$ cat src/rtl/down_counter_pkg.sv
// Shared types and default sizing for the down-counter and its sibling up-counter benches.
package down_counter_pkg;

    typedef enum logic [0:0] {
        StIdle,
        StRun
    } state_e;

    localparam int unsigned DefWidth    = 4;
    localparam int unsigned DefMaxLoad  = 10;
    localparam int unsigned DefPrescale = 1;

endpackage

$ cat src/rtl/down_counter_if.sv
// Control/status bundle of the down-counter; master drives it, the counter is the slave.
interface down_counter_if #(
    parameter int unsigned WIDTH = down_counter_pkg::DefWidth
) ();

    logic             enable;
    logic             load;
    logic [WIDTH-1:0] load_val;
    logic             auto_reload;
    logic [WIDTH-1:0] count;
    logic             busy;
    logic             done;
    logic             load_err;

    modport master (
        output enable,
        output load,
        output load_val,
        output auto_reload,
        input  count,
        input  busy,
        input  done,
        input  load_err
    );

    modport slave (
        input  enable,
        input  load,
        input  load_val,
        input  auto_reload,
        output count,
        output busy,
        output done,
        output load_err
    );

endinterface

$ cat src/rtl/down_counter_tick_prescaler.sv
// Modulo-PRESCALE counter of enabled cycles; tick marks the last cycle of each period.
module tick_prescaler #(
    parameter int unsigned PRESCALE = 1
) (
    input  logic clk,
    input  logic reset_n,
    input  logic clr,
    input  logic en,
    output logic tick
);

    localparam int unsigned   CntW = (PRESCALE > 1) ? $clog2(PRESCALE) : 1;
    localparam logic [CntW-1:0] Last = CntW'(PRESCALE - 1);

    logic [CntW-1:0] cnt_q, cnt_d;

    // With PRESCALE=1 the counter is pinned at 0, so tick collapses to en.
    assign tick = en && (cnt_q == Last);

    always_comb begin
        cnt_d = cnt_q;
        if (clr) begin
            cnt_d = '0;
        end else if (tick) begin
            cnt_d = '0;
        end else if (en) begin
            cnt_d = cnt_q + CntW'(1);
        end
    end

    always_ff @(posedge clk) begin
        if (!reset_n) begin
            cnt_q <= '0;
        end else begin
            cnt_q <= cnt_d;
        end
    end

endmodule

$ cat src/rtl/down_counter.sv
// Loadable, bounded down-counter with terminal-count pulse and optional auto-reload.
module down_counter
    import down_counter_pkg::*;
#(
    parameter int unsigned WIDTH    = DefWidth,
    parameter int unsigned MAX_LOAD = DefMaxLoad,
    parameter int unsigned PRESCALE = DefPrescale
) (
    input logic           clk,
    input logic           reset_n,
    down_counter_if.slave bus
);

    localparam logic [WIDTH-1:0] MaxLoadW = WIDTH'(MAX_LOAD);

    state_e           state_q, state_d;
    logic [WIDTH-1:0] count_q, count_d;
    logic [WIDTH-1:0] reload_q, reload_d;
    logic             done_q, done_d;
    logic             load_err_q, load_err_d;
    logic [WIDTH-1:0] load_v;
    logic             over;
    logic             pre_en;
    logic             pre_clr;
    logic             tick;

    assign over    = bus.load_val > MaxLoadW;
    assign load_v  = over ? MaxLoadW : bus.load_val;
    assign pre_en  = (state_q == StRun) && bus.enable;
    // Holding the prescaler clear outside RUN covers the "cleared on entry to IDLE" case.
    assign pre_clr = bus.load || (state_q != StRun);

    tick_prescaler #(
        .PRESCALE (PRESCALE)
    ) u_prescaler (
        .clk     (clk),
        .reset_n (reset_n),
        .clr     (pre_clr),
        .en      (pre_en),
        .tick    (tick)
    );

    always_comb begin
        state_d    = state_q;
        count_d    = count_q;
        reload_d   = reload_q;
        done_d     = 1'b0;
        load_err_d = 1'b0;
        if (bus.load) begin
            count_d    = load_v;
            reload_d   = load_v;
            load_err_d = over;
            if (load_v == '0) begin
                state_d = StIdle;
                done_d  = 1'b1;
            end else begin
                state_d = StRun;
            end
        end else if (tick) begin
            if (count_q > WIDTH'(1)) begin
                count_d = count_q - WIDTH'(1);
            end else begin
                done_d = 1'b1;
                if (bus.auto_reload) begin
                    count_d = reload_q;
                end else begin
                    count_d = '0;
                    state_d = StIdle;
                end
            end
        end
    end

    always_ff @(posedge clk) begin
        if (!reset_n) begin
            state_q    <= StIdle;
            count_q    <= '0;
            reload_q   <= '0;
            done_q     <= 1'b0;
            load_err_q <= 1'b0;
        end else begin
            state_q    <= state_d;
            count_q    <= count_d;
            reload_q   <= reload_d;
            done_q     <= done_d;
            load_err_q <= load_err_d;
        end
    end

    assign bus.count    = count_q;
    assign bus.busy     = (state_q == StRun);
    assign bus.done     = done_q;
    assign bus.load_err = load_err_q;

endmodule

$ cat src/flat_wrapper.sv
// flat-port wrapper written by rule: the top's interface ports become plain ports
module down_counter_flat import down_counter_pkg::*;
#(
    parameter int unsigned WIDTH    = DefWidth,
    parameter int unsigned MAX_LOAD = DefMaxLoad,
    parameter int unsigned PRESCALE = DefPrescale
)
  (clk, reset_n, bus_enable, bus_load, bus_load_val, bus_auto_reload, bus_count, bus_busy, bus_done, bus_load_err);
  down_counter_if #(.WIDTH(WIDTH)) bus_i ();
  input logic clk;
  input logic reset_n;
  input wire logic [$bits(bus_i.enable)-1:0] bus_enable;
  input wire logic [$bits(bus_i.load)-1:0] bus_load;
  input wire logic [$bits(bus_i.load_val)-1:0] bus_load_val;
  input wire logic [$bits(bus_i.auto_reload)-1:0] bus_auto_reload;
  output wire logic [$bits(bus_i.count)-1:0] bus_count;
  output wire logic [$bits(bus_i.busy)-1:0] bus_busy;
  output wire logic [$bits(bus_i.done)-1:0] bus_done;
  output wire logic [$bits(bus_i.load_err)-1:0] bus_load_err;
  assign bus_i.enable = bus_enable;
  assign bus_i.load = bus_load;
  assign bus_i.load_val = bus_load_val;
  assign bus_i.auto_reload = bus_auto_reload;
  assign bus_count = bus_i.count;
  assign bus_busy = bus_i.busy;
  assign bus_done = bus_i.done;
  assign bus_load_err = bus_i.load_err;
  down_counter #(.WIDTH(WIDTH), .MAX_LOAD(MAX_LOAD), .PRESCALE(PRESCALE)) u_core (.clk(clk), .reset_n(reset_n), .bus(bus_i));
endmodule
$ cat config.mk
export PLATFORM = ihp-sg13g2
export DESIGN_NAME = down_counter_flat
export DESIGN_NICKNAME = d
export VERILOG_FILES = /design/src/rtl/down_counter_pkg.sv /design/src/rtl/down_counter_if.sv /design/src/rtl/down_counter_tick_prescaler.sv /design/src/rtl/down_counter.sv /design/src/flat_wrapper.sv
export SDC_FILE = /design/constraint.sdc
export NUM_CORES = 1
export LEC_CHECK = 0
export ABC_AREA = 1
export BUFFER_PORTS_ARGS = -buffer_cell sg13g2_buf_1
export CORE_AREA = 18 18 81 84
export DETAILED_ROUTE_END_ITERATION = 10
export DIE_AREA = 0 0 99 102
export GPL_ROUTABILITY_DRIVEN = 0
export SETUP_SLACK_MARGIN = 0.5
export SKIP_LAST_GASP = 1
export SYNTH_ARGS = -nofsm -noshare
export SYNTH_HDL_FRONTEND = slang
export SYNTH_SLANG_ARGS = --single-unit
$ cat constraint.sdc
create_clock -name clk -period 0.8 [get_ports clk]
set_clock_uncertainty 0.1 [all_clocks]
set_input_delay 0.08 -clock clk [delete_from_list [all_inputs] [get_ports clk]]
set_output_delay 0.08 -clock clk [all_outputs]
set_load 0.02 [all_outputs]
# --- Word level (Yosys, flattened, before mapping) ---
# Cells that the tools add are included.
# Widths: inputs -> output; s select.
totals:
  wordCells: 37
  output_inout_bits: 7
  in_bits: 9
  register_bits: 12
op_classes:
  muxes: 14
  n_bitwise: 3
  add_sub_neg: 2
  n_lt_le_gt_ge: 2
  eq_ne: 2
  n_reduce_logical: 8
ops:
  columns: ["operator", "n"]
  rows:
  - ["$mux 4", 5]
  - ["$mux 1", 9]
  - ["$gt 4x1->1 const B", 1]
  - ["$gt 4x4->1 const B", 1]
  - ["$logic_not 4->1", 1]
  - ["$ne 2x2->1 const B", 2]
  - ["$sub 4x1->4 const B", 1]
  - ["$not 1->1", 3]
  - ["$reduce_and 3->1", 1]
  - ["$reduce_or 3->1", 1]
  - ["$logic_and 1x1->1", 2]
  - ["$reduce_and 2->1", 1]
  - ["$reduce_bool 2->1", 1]
  - ["$add 1x1->1 const B", 1]
  - ["$logic_or 1x1->1", 1]

# --- Depth between registers and ports, before layout ---
# Gate-level depths: netlist of the first run.
logic_depth:
  depth_word: 5
  mapped_depth: 7
  ltp_nobuf: 7

# --- Hierarchy ---
# Synthesis of the first run repeated with hierarchy kept, for this count alone.
hier_totals:
  cells_unflattened: 91
  area_unflattened_um2: 1250.1
by_module_without_submodules:
  columns: ["module", "cells_each", "instances", "area_per_inst_um2", "seq_area_each_um2"]
  rows:
  - ["down_counter", 83, 1, 1132.2, 538.9]
  - ["tick_prescaler", 8, 1, 117.9, 49.0]

# --- Worst setup path after synthesis of the first run ---
# No wires, ideal clock.
synth_path:
  path_type: "reg-to-reg"
  startpoint: "register u_core.state_q, in the netlist u_core.bus.busy"
  endpoint: "register u_core.count_q[1], in the netlist u_core.bus.count[1]"
  arrival_ns: 0.654
  path_stages_with_launch: 7
  setup_ns: 0.122
  t_required_ns: 0.578
  n_path_buf: 0
  path_slack_ns: -0.076
  period_less_slack_ns: 0.876
  path_cell_list: "dfrbpq_1 > nand3_1 > nand2_2 > inv_2 > nor2_2 > nand2_2 > a21oi_2"
synth_via:
  elab_chain_len: 3
synth_rtl:
  columns: ["item", "line_no", "text"]
  rows:
  - ["start: declaration", "down_counter.sv:16", "state_e state_q, state_d;"]
  - ["start signal: assignment", "down_counter.sv:76", "state_q <= StIdle;"]
  - ["start signal: assignment", "down_counter.sv:82", "state_q <= state_d;"]
  - ["$logic_and 1x1->1", "down_counter.sv:29", "assign pre_en = (state_q == StRun) && bus.enable;"]
  - ["$logic_and 1x1->1", "down_counter_tick_prescaler.sv:18", "assign tick = en && (cnt_q == Last);"]
  - ["$reduce_bool 2->1 (no line)", null, null]
  - ["end signal: assignment", "down_counter.sv:83", "count_q <= count_d;"]
  - ["end: declaration", "down_counter.sv:17", "logic [WIDTH-1:0] count_q, count_d;"]
# No other way between the ends.
# A chain may end at the register's enable or synchronous reset.

# --- Worst setup path after layout of the first run ---
layout_path:
  startpoint: "register u_core.count_q[2], in the netlist u_core.bus.count[2]"
  endpoint: "register u_core.count_q[3], in the netlist u_core.bus.count[3]"
layout_via:
  elab_chain_len: 4
  word_cells_on_any_way: 5
  classes_between: "1 x add/sub; 1 x order compare; 3 x mux"
layout_rtl:
  columns: ["item", "line_no", "text"]
  rows:
  - ["$sub 4x1->4 / $gt 4x1->1 (equally long branches)", "down_counter.sv:61, down_counter.sv:60", null]
  - ["$mux 4 *", "down_counter.sv:60", "if (count_q > WIDTH'(1)) begin"]
  - ["$mux 4 *", "down_counter.sv:59", "end else if (tick) begin"]
  - ["$mux 4 *", "down_counter.sv:49", "if (bus.load) begin"]
# Mark *: on every way between the ends. The rest lies on a longest branch, timed or not. The select of a mux whose other input is x is not followed.

==> results_dict.tcl, run 1 <==
set metrics [dict create \
    port-buffer-count 15 \
    rsz0062_at_grt "true" \
    worst_pin_slew_ps 143 \
    synth_xor_area_share_pct 0 \
    cts.sinks 12 \
    leakage_nw 136 \
    ir_worst_vdd_mv 3.61 \
    synthMuxAreaShare_pct 0 \
    min_period_over_period_pct 119 \
    arrival_ps 910 \
    min_period_ps 953 \
    p_clk_share_pct 14.9 \
    fmax_ghz 1.05 \
    hold_slack_ps -45.4 \
    cpMaxStageDelayCell "dfrbpq_2" \
    cp_max_fo 4 \
    clk_path_buf_depth 2 \
    p_comb_share_pct 25.1 \
    cts_tree "done" \
    grt_pass1_wl_um 4300 \
    path_common_cell "nand2_1" \
    placed_area_sq_mm 0.00162 \
    syn-mean-instance-area_sq_um 14.2 \
    wl_metal3_um 1070 \
    die_area_sq_mm 0.0101 \
    dieWidth_um 99 \
    critPathLaunchType "register" \
    final_cells 144 \
    start_util_pct 30.9 \
    drtIter0Drc 61 \
    synth_comb_area_leader "simple AND/OR/NAND/NOR gates" \
    powerDensity_mw_per_mm2 672 \
    drc 0 \
    metal4_length_um 241 \
    antenna_found_initial 0 \
    status "complete, but fails checks" \
    synth_compound_area_share_pct 12.9 \
    hold_path_depth 2 \
    synth-simple-area-share_pct 33.4 \
    synthDistinctLibCells 19 \
    netlist_area_sq_mm 0.00124 \
    antenna_left 0 \
    drv_slew 0 \
    violations "hold timing, setup timing" \
    finalSetupTns_ps -535 \
    overflow 0 \
    sw_frac_of_total_pct 21.1 \
    mostFrequentLayoutCells "19 x buf_1, 12 x tiehi, 11 x nand2_2, 11 x nand2_1, 11 x buf_8" \
    clkLatencyLatePin_ps 180 \
    crit_required_ps 760 \
    wl_metal2_um 1580 \
    pre_cts_slack_ps -47.2 \
    fill_cells 230 \
    drive_gt1_share_pct 50.0 \
    slew_headroom_pct 94.3 \
    p_sw_uw 307 \
    crit_path_end_kind "register" \
    crit_path_cell_trace "buf_2, buf_8, inv_1, nand2_1, a21oi_1, nand2_1, nand2_2, a21oi_2" \
    r2r_cells 8 \
    p_int_mw 1.15 \
    num_io_pins 16 \
    synthCells 87 \
    grt_max_degree 9 \
    ys_ff_latch 12 \
    wl_per_cell_um 20.1 \
    setup_violations 6 \
    cts_max_level 1 \
    dp_cells 133 \
    final_nets 154 \
    setup_slack_ps -153 \
    cp_slowest_stage_delay_ps 200 \
    hold_viol_final 1 \
    cts-buffers-inserted 3 \
    placementRows 17 \
    design_area_sq_mm 0.00216 \
    path_clk_slew_ps 70 \
    path_depth 8 \
    grt_use_total_pct 3.88 \
    dieHeight_um 102 \
    totalWireLength_um 2900 \
    critPathKind "register to register" \
    ys.warnings.count 1 \
    sequentialPowerShare_pct 59.9 \
    drv_cap 0 \
    hold_path_class "input pin to register" \
    yosysSeqAreaShare_pct 47.4 \
    critical_path_buf_inv_count 3 \
    final_common_cell "buf_1" \
    antenna_cells 0 \
    dp_hpwl_um 1990 \
    num_tap_cells 0 \
    via_per_inst 5.27 \
    vias 759 \
    root_buffer "buf_2" \
    drv_fanout 0 \
    syn2layout_area_growth_pct 74.7 \
    core_sq_mm 0.00401 \
    grt_pass1_vias 716 \
    firstDrtPassIters 4 \
    crit_family "flip-flops" \
]
==> cells by family (layout without fill, tap and decap cells) <==
logic type             Yosys count  count (layout)
and+or+nand+nor                 48              48
DFF                             12              12
other                            1              12
AOI/OAI and AO/OA               16              16
buffers and inverters           10              56
==> power by group through the flow <==
| stage | Combinational, mW | Clock, mW | Sequential, mW |
|---|---|---|---|
| final | 0.366 | 0.217 | 0.872 |
| after global routing | 0.395 | 0.259 | 0.871 |
| after CTS | 0.275 | 0.228 | 0.869 |
| after detailed placement | 0.215 | 0 | 0.883 |
| after global placement | 0.211 | 0 | 0.881 |
| after floorplan | 0.112 | 0 | 0.898 |
==> Yosys cell counts <==
| cell type | number | area share [%] |
|---|---|---|
| a21o_1 | 1 | 1.0 |
| a21oi_1 | 8 | 5.9 |
| a21oi_2 | 2 | 2.3 |
| dfrbpq_1 | 12 | 47 |
| inv_1 | 7 | 3.1 |
| inv_2 | 2 | 1.2 |
| inv_8 | 1 | 1.5 |
| nand2_1 | 19 | 11 |
| nand2_2 | 3 | 2.6 |
| nand2b_1 | 3 | 2.2 |
| nand3_1 | 4 | 2.9 |
| nand4_1 | 2 | 1.8 |
| nor2_1 | 7 | 4.1 |
| nor2_2 | 5 | 4.4 |
| nor2b_1 | 1 | 0.73 |
| nor2b_2 | 2 | 2.0 |
| nor3_1 | 2 | 1.5 |
| o21ai_1 | 5 | 3.7 |
| tiehi | 1 | 0.59 |
==> metrics by stage <==
stage | util (%) | power [mW]
2_1_floorplan | - | 1.01
3_3_place_gp | 40.5 | 1.09
3_5_place_dp | 40.5 | 1.10
4_1_cts | 46.3 | 1.37
5_1_grt | 54.0 | 1.52
6_report | 54.0 | 1.46
==> registers in the layout, indices dropped and copies added (netlist names) <==
name	flops
u_core.bus.load_err	1
u_core.bus.done	1
u_core.u_prescaler.cnt_q	1
u_core.bus.busy	1
u_core.reload_q	4
u_core.bus.count	4
==> final cells by class <==
type | instances | area (sq um) | area share (%)
repair buffers | 42 | 695 | 32.1
tie cells | 12 | 87.1 | 4.02
inverters | 10 | 96.2 | 4.44
multi-input cells | 64 | 648 | 29.9
clock buffers | 4 | 34.5 | 1.59
flip-flops and latches | 12 | 604 | 27.9
==> worst paths after layout <==
check	slack, ps	startpoint	endpoint
setup / recovery	-150	u_core.bus.count[2]	u_core.bus.count[3]
hold / removal	-50	bus_enable	u_core.u_prescaler.cnt_q
setup reg to reg	-150	u_core.bus.count[2]	u_core.bus.count[3]
hold reg to reg	210	u_core.reload_q[0]	u_core.reload_q[0]
==> per-layer routing <==
layer | track usage [%] | share of wire (%) | up-vias
Metal1 | - | - | 393
Metal2 | 10.7 | 55 | 322
Metal3 | 5.35 | 37 | 44
Metal4 | 0 | 8.3 | 0
Metal5 | 0 | 0 | -
==> worst register-to-register path, stage by stage (launching register included) <==
cell and delay (ps):
dfrbpq_2 200, buf_2 80, buf_8 80, inv_1 40, nand2_1 80, a21oi_1 90
nand2_1 80, nand2_2 40, a21oi_2 50
==> repair_timing <==
item	CTS	global route
hold endpoints to repair	1	1
resized for setup	29	33
cloned	0	0
pin swaps	9	15
setup endpoints to repair	19	19
setup buffers	2	5
Note: power is estimated with default switching activity, not from simulation.
==> run 2: changes to the inputs <==
--- a/config.mk
+++ b/config.mk
@@ -15,4 +15,5 @@
 export SKIP_LAST_GASP = 1
 export SYNTH_ARGS = -nofsm -noshare
 export SYNTH_HDL_FRONTEND = slang
+export SYNTH_HIERARCHICAL = 1
 export SYNTH_SLANG_ARGS = --single-unit
==> run 2 against run 1 <==
  * The flow finishes with violations (setup timing)
  * Count of clock-buffer cells in the layout is the same
  * Global-route usage shrank 0.27 points
  * Cell count grew 0.69%
  * Synthesized area grew 0.88%
  * Worst setup slack gained 62 ps
  * Cell area shrank 10%
  * Sequential cell count is the same
  * Synthesized cell count grew 4.6%
  * Sequential power shrank 1%
  * Utilization shrank 5.5 points
  * Combinational power shrank 20%
  * Total power shrank 5.5%
  * Critical endpoint is now u_core/bus.count[2]
  * Largest cell class is now multi-input combinational cells
==> results_dict.tcl, run 2 <==
set metrics [dict create \
    p_int_mw 1.09 \
    r2r-start "u_core/bus.count[2]" \
    p_sw_uw 285 \
    root_buffer "buf_2" \
    hold_path_class "input pin to register" \
    drtIter0Drc 34 \
    drv_cap 0 \
    regToRegSetupSlack_ps -90 \
    antenna_cells 0 \
    hold_path_depth 3 \
    num_io_pins 16 \
    grt_max_degree 9 \
    drv_slew 0 \
    sequentialPowerShare_pct 62.7 \
    crit_required_ps 760 \
    min_period_over_period_pct 111 \
    yosys.area.top_type_share_pct 47.0 \
    powerDensity_mw_per_mm2 708 \
    finalSetupTns_ps -431 \
    cpMaxStageDelayCell "dfrbpq_2" \
    wl_metal3_um 985 \
    synthDistinctLibCells 18 \
    min_period_ps 891 \
    cp_slowest_stage_delay_ps 210 \
    pre_cts_slack_ps -111 \
    clkLatencyLatePin_ps 170 \
    final_cells 145 \
    cts-buffers-inserted 3 \
    syn-mean-instance-area_sq_um 13.7 \
    synth_largest_area_cell "dfrbpq_1" \
    ys.warnings.count 5 \
    sw_frac_of_total_pct 20.7 \
    firstDrtPassIters 4 \
    ir_worst_vdd_mv 3.54 \
    crit_path_cell_trace "nor2_2, nand3_1, buf_4, nor2b_1, nor2b_1, nand2_1, nor2b_1, nor2b_1" \
    placed_area_sq_mm 0.00166 \
    antenna_found_initial 0 \
    p_clk_share_pct 16.0 \
    reg2reg_to "u_core/bus.count[2]" \
    violations "setup timing" \
    netlist_area_sq_mm 0.00125 \
    dp_cells 138 \
    start_util_pct 31.2 \
    yosysSeqAreaShare_pct 47.0 \
    status "complete, but fails checks" \
    port-buffer-count 15 \
    clk_path_buf_depth 2 \
    via_per_inst 4.85 \
    placementRows 17 \
    dieWidth_um 99 \
    dp_hpwl_um 1910 \
    p_comb_share_pct 21.3 \
    arrival_ps 850 \
    cts_tree "done" \
    fmax_ghz 1.12 \
    design_area_sq_mm 0.00194 \
    rsz0062_at_grt "true" \
    metal4_length_um 44 \
    wl_per_cell_um 16.8 \
    totalWireLength_um 2440 \
    slew_headroom_pct 91.9 \
    core_sq_mm 0.00401 \
    worst_pin_slew_ps 204 \
    final_util_pct 48.5 \
    die_area_sq_mm 0.0101 \
    leakage_nw 142 \
    setup_slack_ps -90.9 \
    critPathKind "register to register" \
    cts_hold_buf 0 \
    cp_max_fo 4 \
    grt_pass1_wl_um 4080 \
    setup_violations 6 \
    worst_hold_path.endpoint "u_core/reload_q[0]" \
    final_nets 155 \
    synth_top_flop_cell "dfrbpq_1" \
    synth_area_leaders "dfrbpq_1 47%, nand2_1 9.3%, nand3_1 7.3%, nor2_1 6.4%, a21oi_1 5.8%" \
    vias 703 \
    min-delay-start "bus_load_val[0]" \
    synthTopCellsByCount "16 x nand2_1, 12 x dfrbpq_1, 11 x nor2_1" \
    dieHeight_um 102 \
    drive_gt1_share_pct 35.9 \
    hold_slack_ps 24.5 \
    critPathLaunchType "register" \
    fill_cells 244 \
    finalPower_mw 1.37 \
    antenna_left 0 \
    cts.sinks 12 \
    path_common_cell "nor2b_1" \
    mostFrequentLayoutCells "27 x buf_1, 12 x tiehi, 11 x buf_8" \
    hold_viol_final 0 \
    grt_pass1_vias 719 \
    synthCells 91 \
    path_clk_slew_ps 80 \
    cts_max_level 1 \
    r2r_cells 8 \
    wl_metal2_um 1410 \
    drc 0 \
    routed.top_layer "Metal4" \
    drv_fanout 0 \
    num_tap_cells 0 \
    syn2layout_area_growth_pct 55.4 \
    grt_use_total_pct 3.61 \
    ys_ff_latch 12 \
    synth.most_common_cell "nand2_1" \
    overflow 0 \
    final_common_cell "buf_1" \
    crit_path_end_kind "register" \
]
==> run 2: cell count changes after synthesis, sizes merged, moves of 2 or more <==
cell and delta:
nand4 -2, nand3 +6, inv +2, nor3 -2
nor2b +2, nand2 -4, a21oi -2, nand2b -2
==> run 2: how the worst max path moves through the flow <==
stage	from	endpoint	slack, ps	cells past startpoint
after floorplan	u_core/bus.busy	u_core/bus.count[1]	-60	9
after CTS	u_core/bus.count[1]	u_core/bus.count[2]	-100	8
final	u_core/bus.count[2]	u_core/bus.count[2]	-90	8
after detailed placement	u_core/bus.busy	u_core/bus.count[1]	-110	9
after global routing	u_core/bus.busy	u_core/bus.count[2]	-160	8
after global placement	u_core/bus.busy	u_core/bus.busy	-100	9
==> run 2: per-layer routing <==
metal | vias up | track usage [%]
Metal5 | - | 0
Metal4 | 0 | 0
Metal3 | 8 | 5.46
Metal2 | 302 | 9.36
Metal1 | 393 | -
==> run 2: kinds of logic (layout without fill, tap and decap cells) <==
kind of cell	after synthesis	in the layout	share of synthesized area [%]
xor gates and xnor gates	1	1	1.16
buffers and inverters	13	57	8.13
DFF	12	12	47.0
other	2	12	1.16
and+or+nand+nor	49	49	32.4
AOI/OAI and AO/OA	14	14	10.2
==> run 2: critical path: cells and delay by family (launching register included) <==
family	cells	cell delay, ps
AND/OR/NAND/NOR	7	370
flip-flops	1	210
buffers and inverters	1	100
==> run 2: cell type report <==
class                   instances  area (sq um)  area share [%]
clock buffers                   4          34.5            1.77
inverters                      12           107            5.51
multi-input cells              64           619            31.8
flip-flops and latches         12           601            30.9
tie cells                      12          87.1            4.48
repair buffers                 41           495            25.5
==> run 2: power by group through the flow <==
| stage | registers, mW | logic (mW) | clock network, mW |
|---|---|---|---|
| after CTS | 0.860 | 0.268 | 0.232 |
| after detailed placement | 0.876 | 0.212 | 0 |
| after floorplan | 0.895 | 0.107 | 0 |
| after global routing | 0.862 | 0.322 | 0.253 |
| final | 0.862 | 0.293 | 0.220 |
| after global placement | 0.875 | 0.210 | 0 |
==> run 2: timing repair <==
action	4_1_cts	5_1_grt
endpoints found under the setup margin	19	19
gates resized for setup	26	9
pin swaps	4	5
setup buffers	2	1
==> run 3: changes to the inputs <==
--- a/config.mk
+++ b/config.mk
@@ -7,10 +7,12 @@
 export LEC_CHECK = 0
 export ABC_AREA = 1
 export BUFFER_PORTS_ARGS = -buffer_cell sg13g2_buf_1
+export CAP_MARGIN = 5
 export CORE_AREA = 18 18 81 84
 export DETAILED_ROUTE_END_ITERATION = 10
 export DIE_AREA = 0 0 99 102
 export GPL_ROUTABILITY_DRIVEN = 0
+export RECOVER_POWER = 50
 export SETUP_SLACK_MARGIN = 0.5
 export SKIP_LAST_GASP = 1
 export SYNTH_ARGS = -nofsm -noshare
==> run 3 against run 2 <==
  * The flow still finishes with violations (setup timing)
  * First-iteration DRC count decreased by 18%
  * Clock power hardly changed
  * Hold slack is essentially flat
  * Combinational power down 2%
  * Utilization is 0.59 points lower
  * Maximum frequency rose by 0.10%
==> results_dict.tcl, run 3 (synthesized netlist as in run 2, its figures left out) <==
set metrics [dict create \
    crit_family "simple AND/OR/NAND/NOR gates" \
    root_buffer "buf_2" \
    wl_per_cell_um 16.8 \
    finalPower_mw 1.37 \
    drc 0 \
    cts_max_level 1 \
    hold_path_class "input pin to register" \
    cts_hold_buf 0 \
    antenna_left 0 \
    crit_required_ps 760 \
    finalSetupTns_ps -428 \
    crit_path_end_kind "register" \
    status "complete, but fails checks" \
    placementRows 17 \
    min_period_over_period_pct 111 \
    start_util_pct 31.2 \
    grt_use_total_pct 3.61 \
    dieWidth_um 99 \
    grt_pass1_vias 719 \
    worst_pin_slew_ps 206 \
    antenna_cells 0 \
    hold_slack_ps 24.4 \
    slew_headroom_pct 91.8 \
    via_per_inst 4.88 \
    vias 708 \
    setup_slack_ps -89.9 \
    rsz0062_at_grt "true" \
    num_io_pins 16 \
    final_nets 155 \
    cts-buffers-inserted 3 \
    cp_max_fo 4 \
    final_cells 145 \
    drive_gt1_share_pct 33.8 \
    arrival_ps 850 \
    setup_violations 6 \
    dp_cells 138 \
    critPathLaunchType "register" \
    final_util_pct 47.9 \
    grt_pass1_wl_um 4080 \
    cpMaxStageDelayCell "dfrbpq_2" \
    dieHeight_um 102 \
    clkLatencyLatePin_ps 170 \
    powerDensity_mw_per_mm2 713 \
    path_common_cell "nor2b_1" \
    drtIter0Drc 28 \
    crit_path_cell_trace "nor2_2, nand3_1, buf_4, nor2b_1, nor2b_1, nand2_1, nor2b_1, nor2b_1" \
    overflow 0 \
    ir_worst_vdd_mv 3.65 \
    die_area_sq_mm 0.0101 \
    pre_cts_slack_ps -111 \
    port-buffer-count 15 \
    clk_path_buf_depth 2 \
    dp_hpwl_um 1910 \
    drv_cap 0 \
    final_common_cell "buf_1" \
    regArea_sq_um 601 \
    core_sq_mm 0.00401 \
    path_clk_slew_ps 80 \
    leakage_nw 143 \
    critPathKind "register to register" \
    totalWireLength_um 2440 \
    fmax_ghz 1.12 \
    syn2layout_area_growth_pct 53.6 \
    min_period_ps 890 \
    drv_slew 0 \
    num_tap_cells 0 \
    mostFrequentLayoutCells "28 x buf_1, 12 x nand2_1, 12 x tiehi" \
    violations "setup timing" \
    critical_path_buf_inv_count 1 \
    antenna_found_initial 0 \
    fill_cells 247 \
    firstDrtPassIters 4 \
    cts.sinks 12 \
    multi_input_area_sq_um 611 \
    grt_max_degree 9 \
    cp_slowest_stage_delay_ps 210 \
    drv_fanout 0 \
    placed_area_sq_mm 0.00166 \
    design_area_sq_mm 0.00192 \
    cts_tree "done" \
    hold_viol_final 0 \
]
==> run 3: what timing repair did <==
item | in CTS | in global routing
setup buffers | 2 | 1
cloned | 0 | 0
gates resized for setup | 26 | 9
setup endpoints to repair | 19 | 19
pin swaps | 4 | 5
endpoints found under the hold margin | 0 | 0
==> run 3: metal layers <==
layer	track usage [%]	wire, um	share of wire, %	vias up
Metal2	9.36	1400	57	307
Metal4	0	49	2.0	0
Metal5	0	0	0	-
Metal1	-	-	-	393
Metal3	5.46	989	41	8
==> run 3: report_power, final <==
group	internal [mW]	total, mW	switching, mW
clock network	0.0893	0.220	0.130
logic	0.147	0.288	0.141
registers	0.849	0.861	0.0128
==> run 3: layout make-up <==
cell class / instances / area share [%]
inverter: 12 / 5.58
tie: 12 / 4.54
timing repair buffer: 41 / 25.0
clock buffer: 4 / 1.80
sequential: 12 / 31.3
multi-input combinational: 64 / 31.9
==> run 3: path summary, 6_finish.rpt <==
| path | startpoint | endpoint | slack [ps] | depth (start not counted) |
|---|---|---|---|---|
| worst max-delay path | u_core/bus.count[2] | u_core/bus.count[2] | -90 | 8 |
| worst max register to register | u_core/bus.count[2] | u_core/bus.count[2] | -90 | 8 |
| worst min register to register | u_core/u_prescaler/cnt_q | u_core/u_prescaler/cnt_q | 200 | 2 |
| worst min-delay path | bus_load_val[0] | u_core/reload_q[0] | 20 | 3 |
==> run 3: tightest hold or removal path: stages <==
cell and delay [ps]:
buf_1 60, nand3_1 60, a21oi_1 70
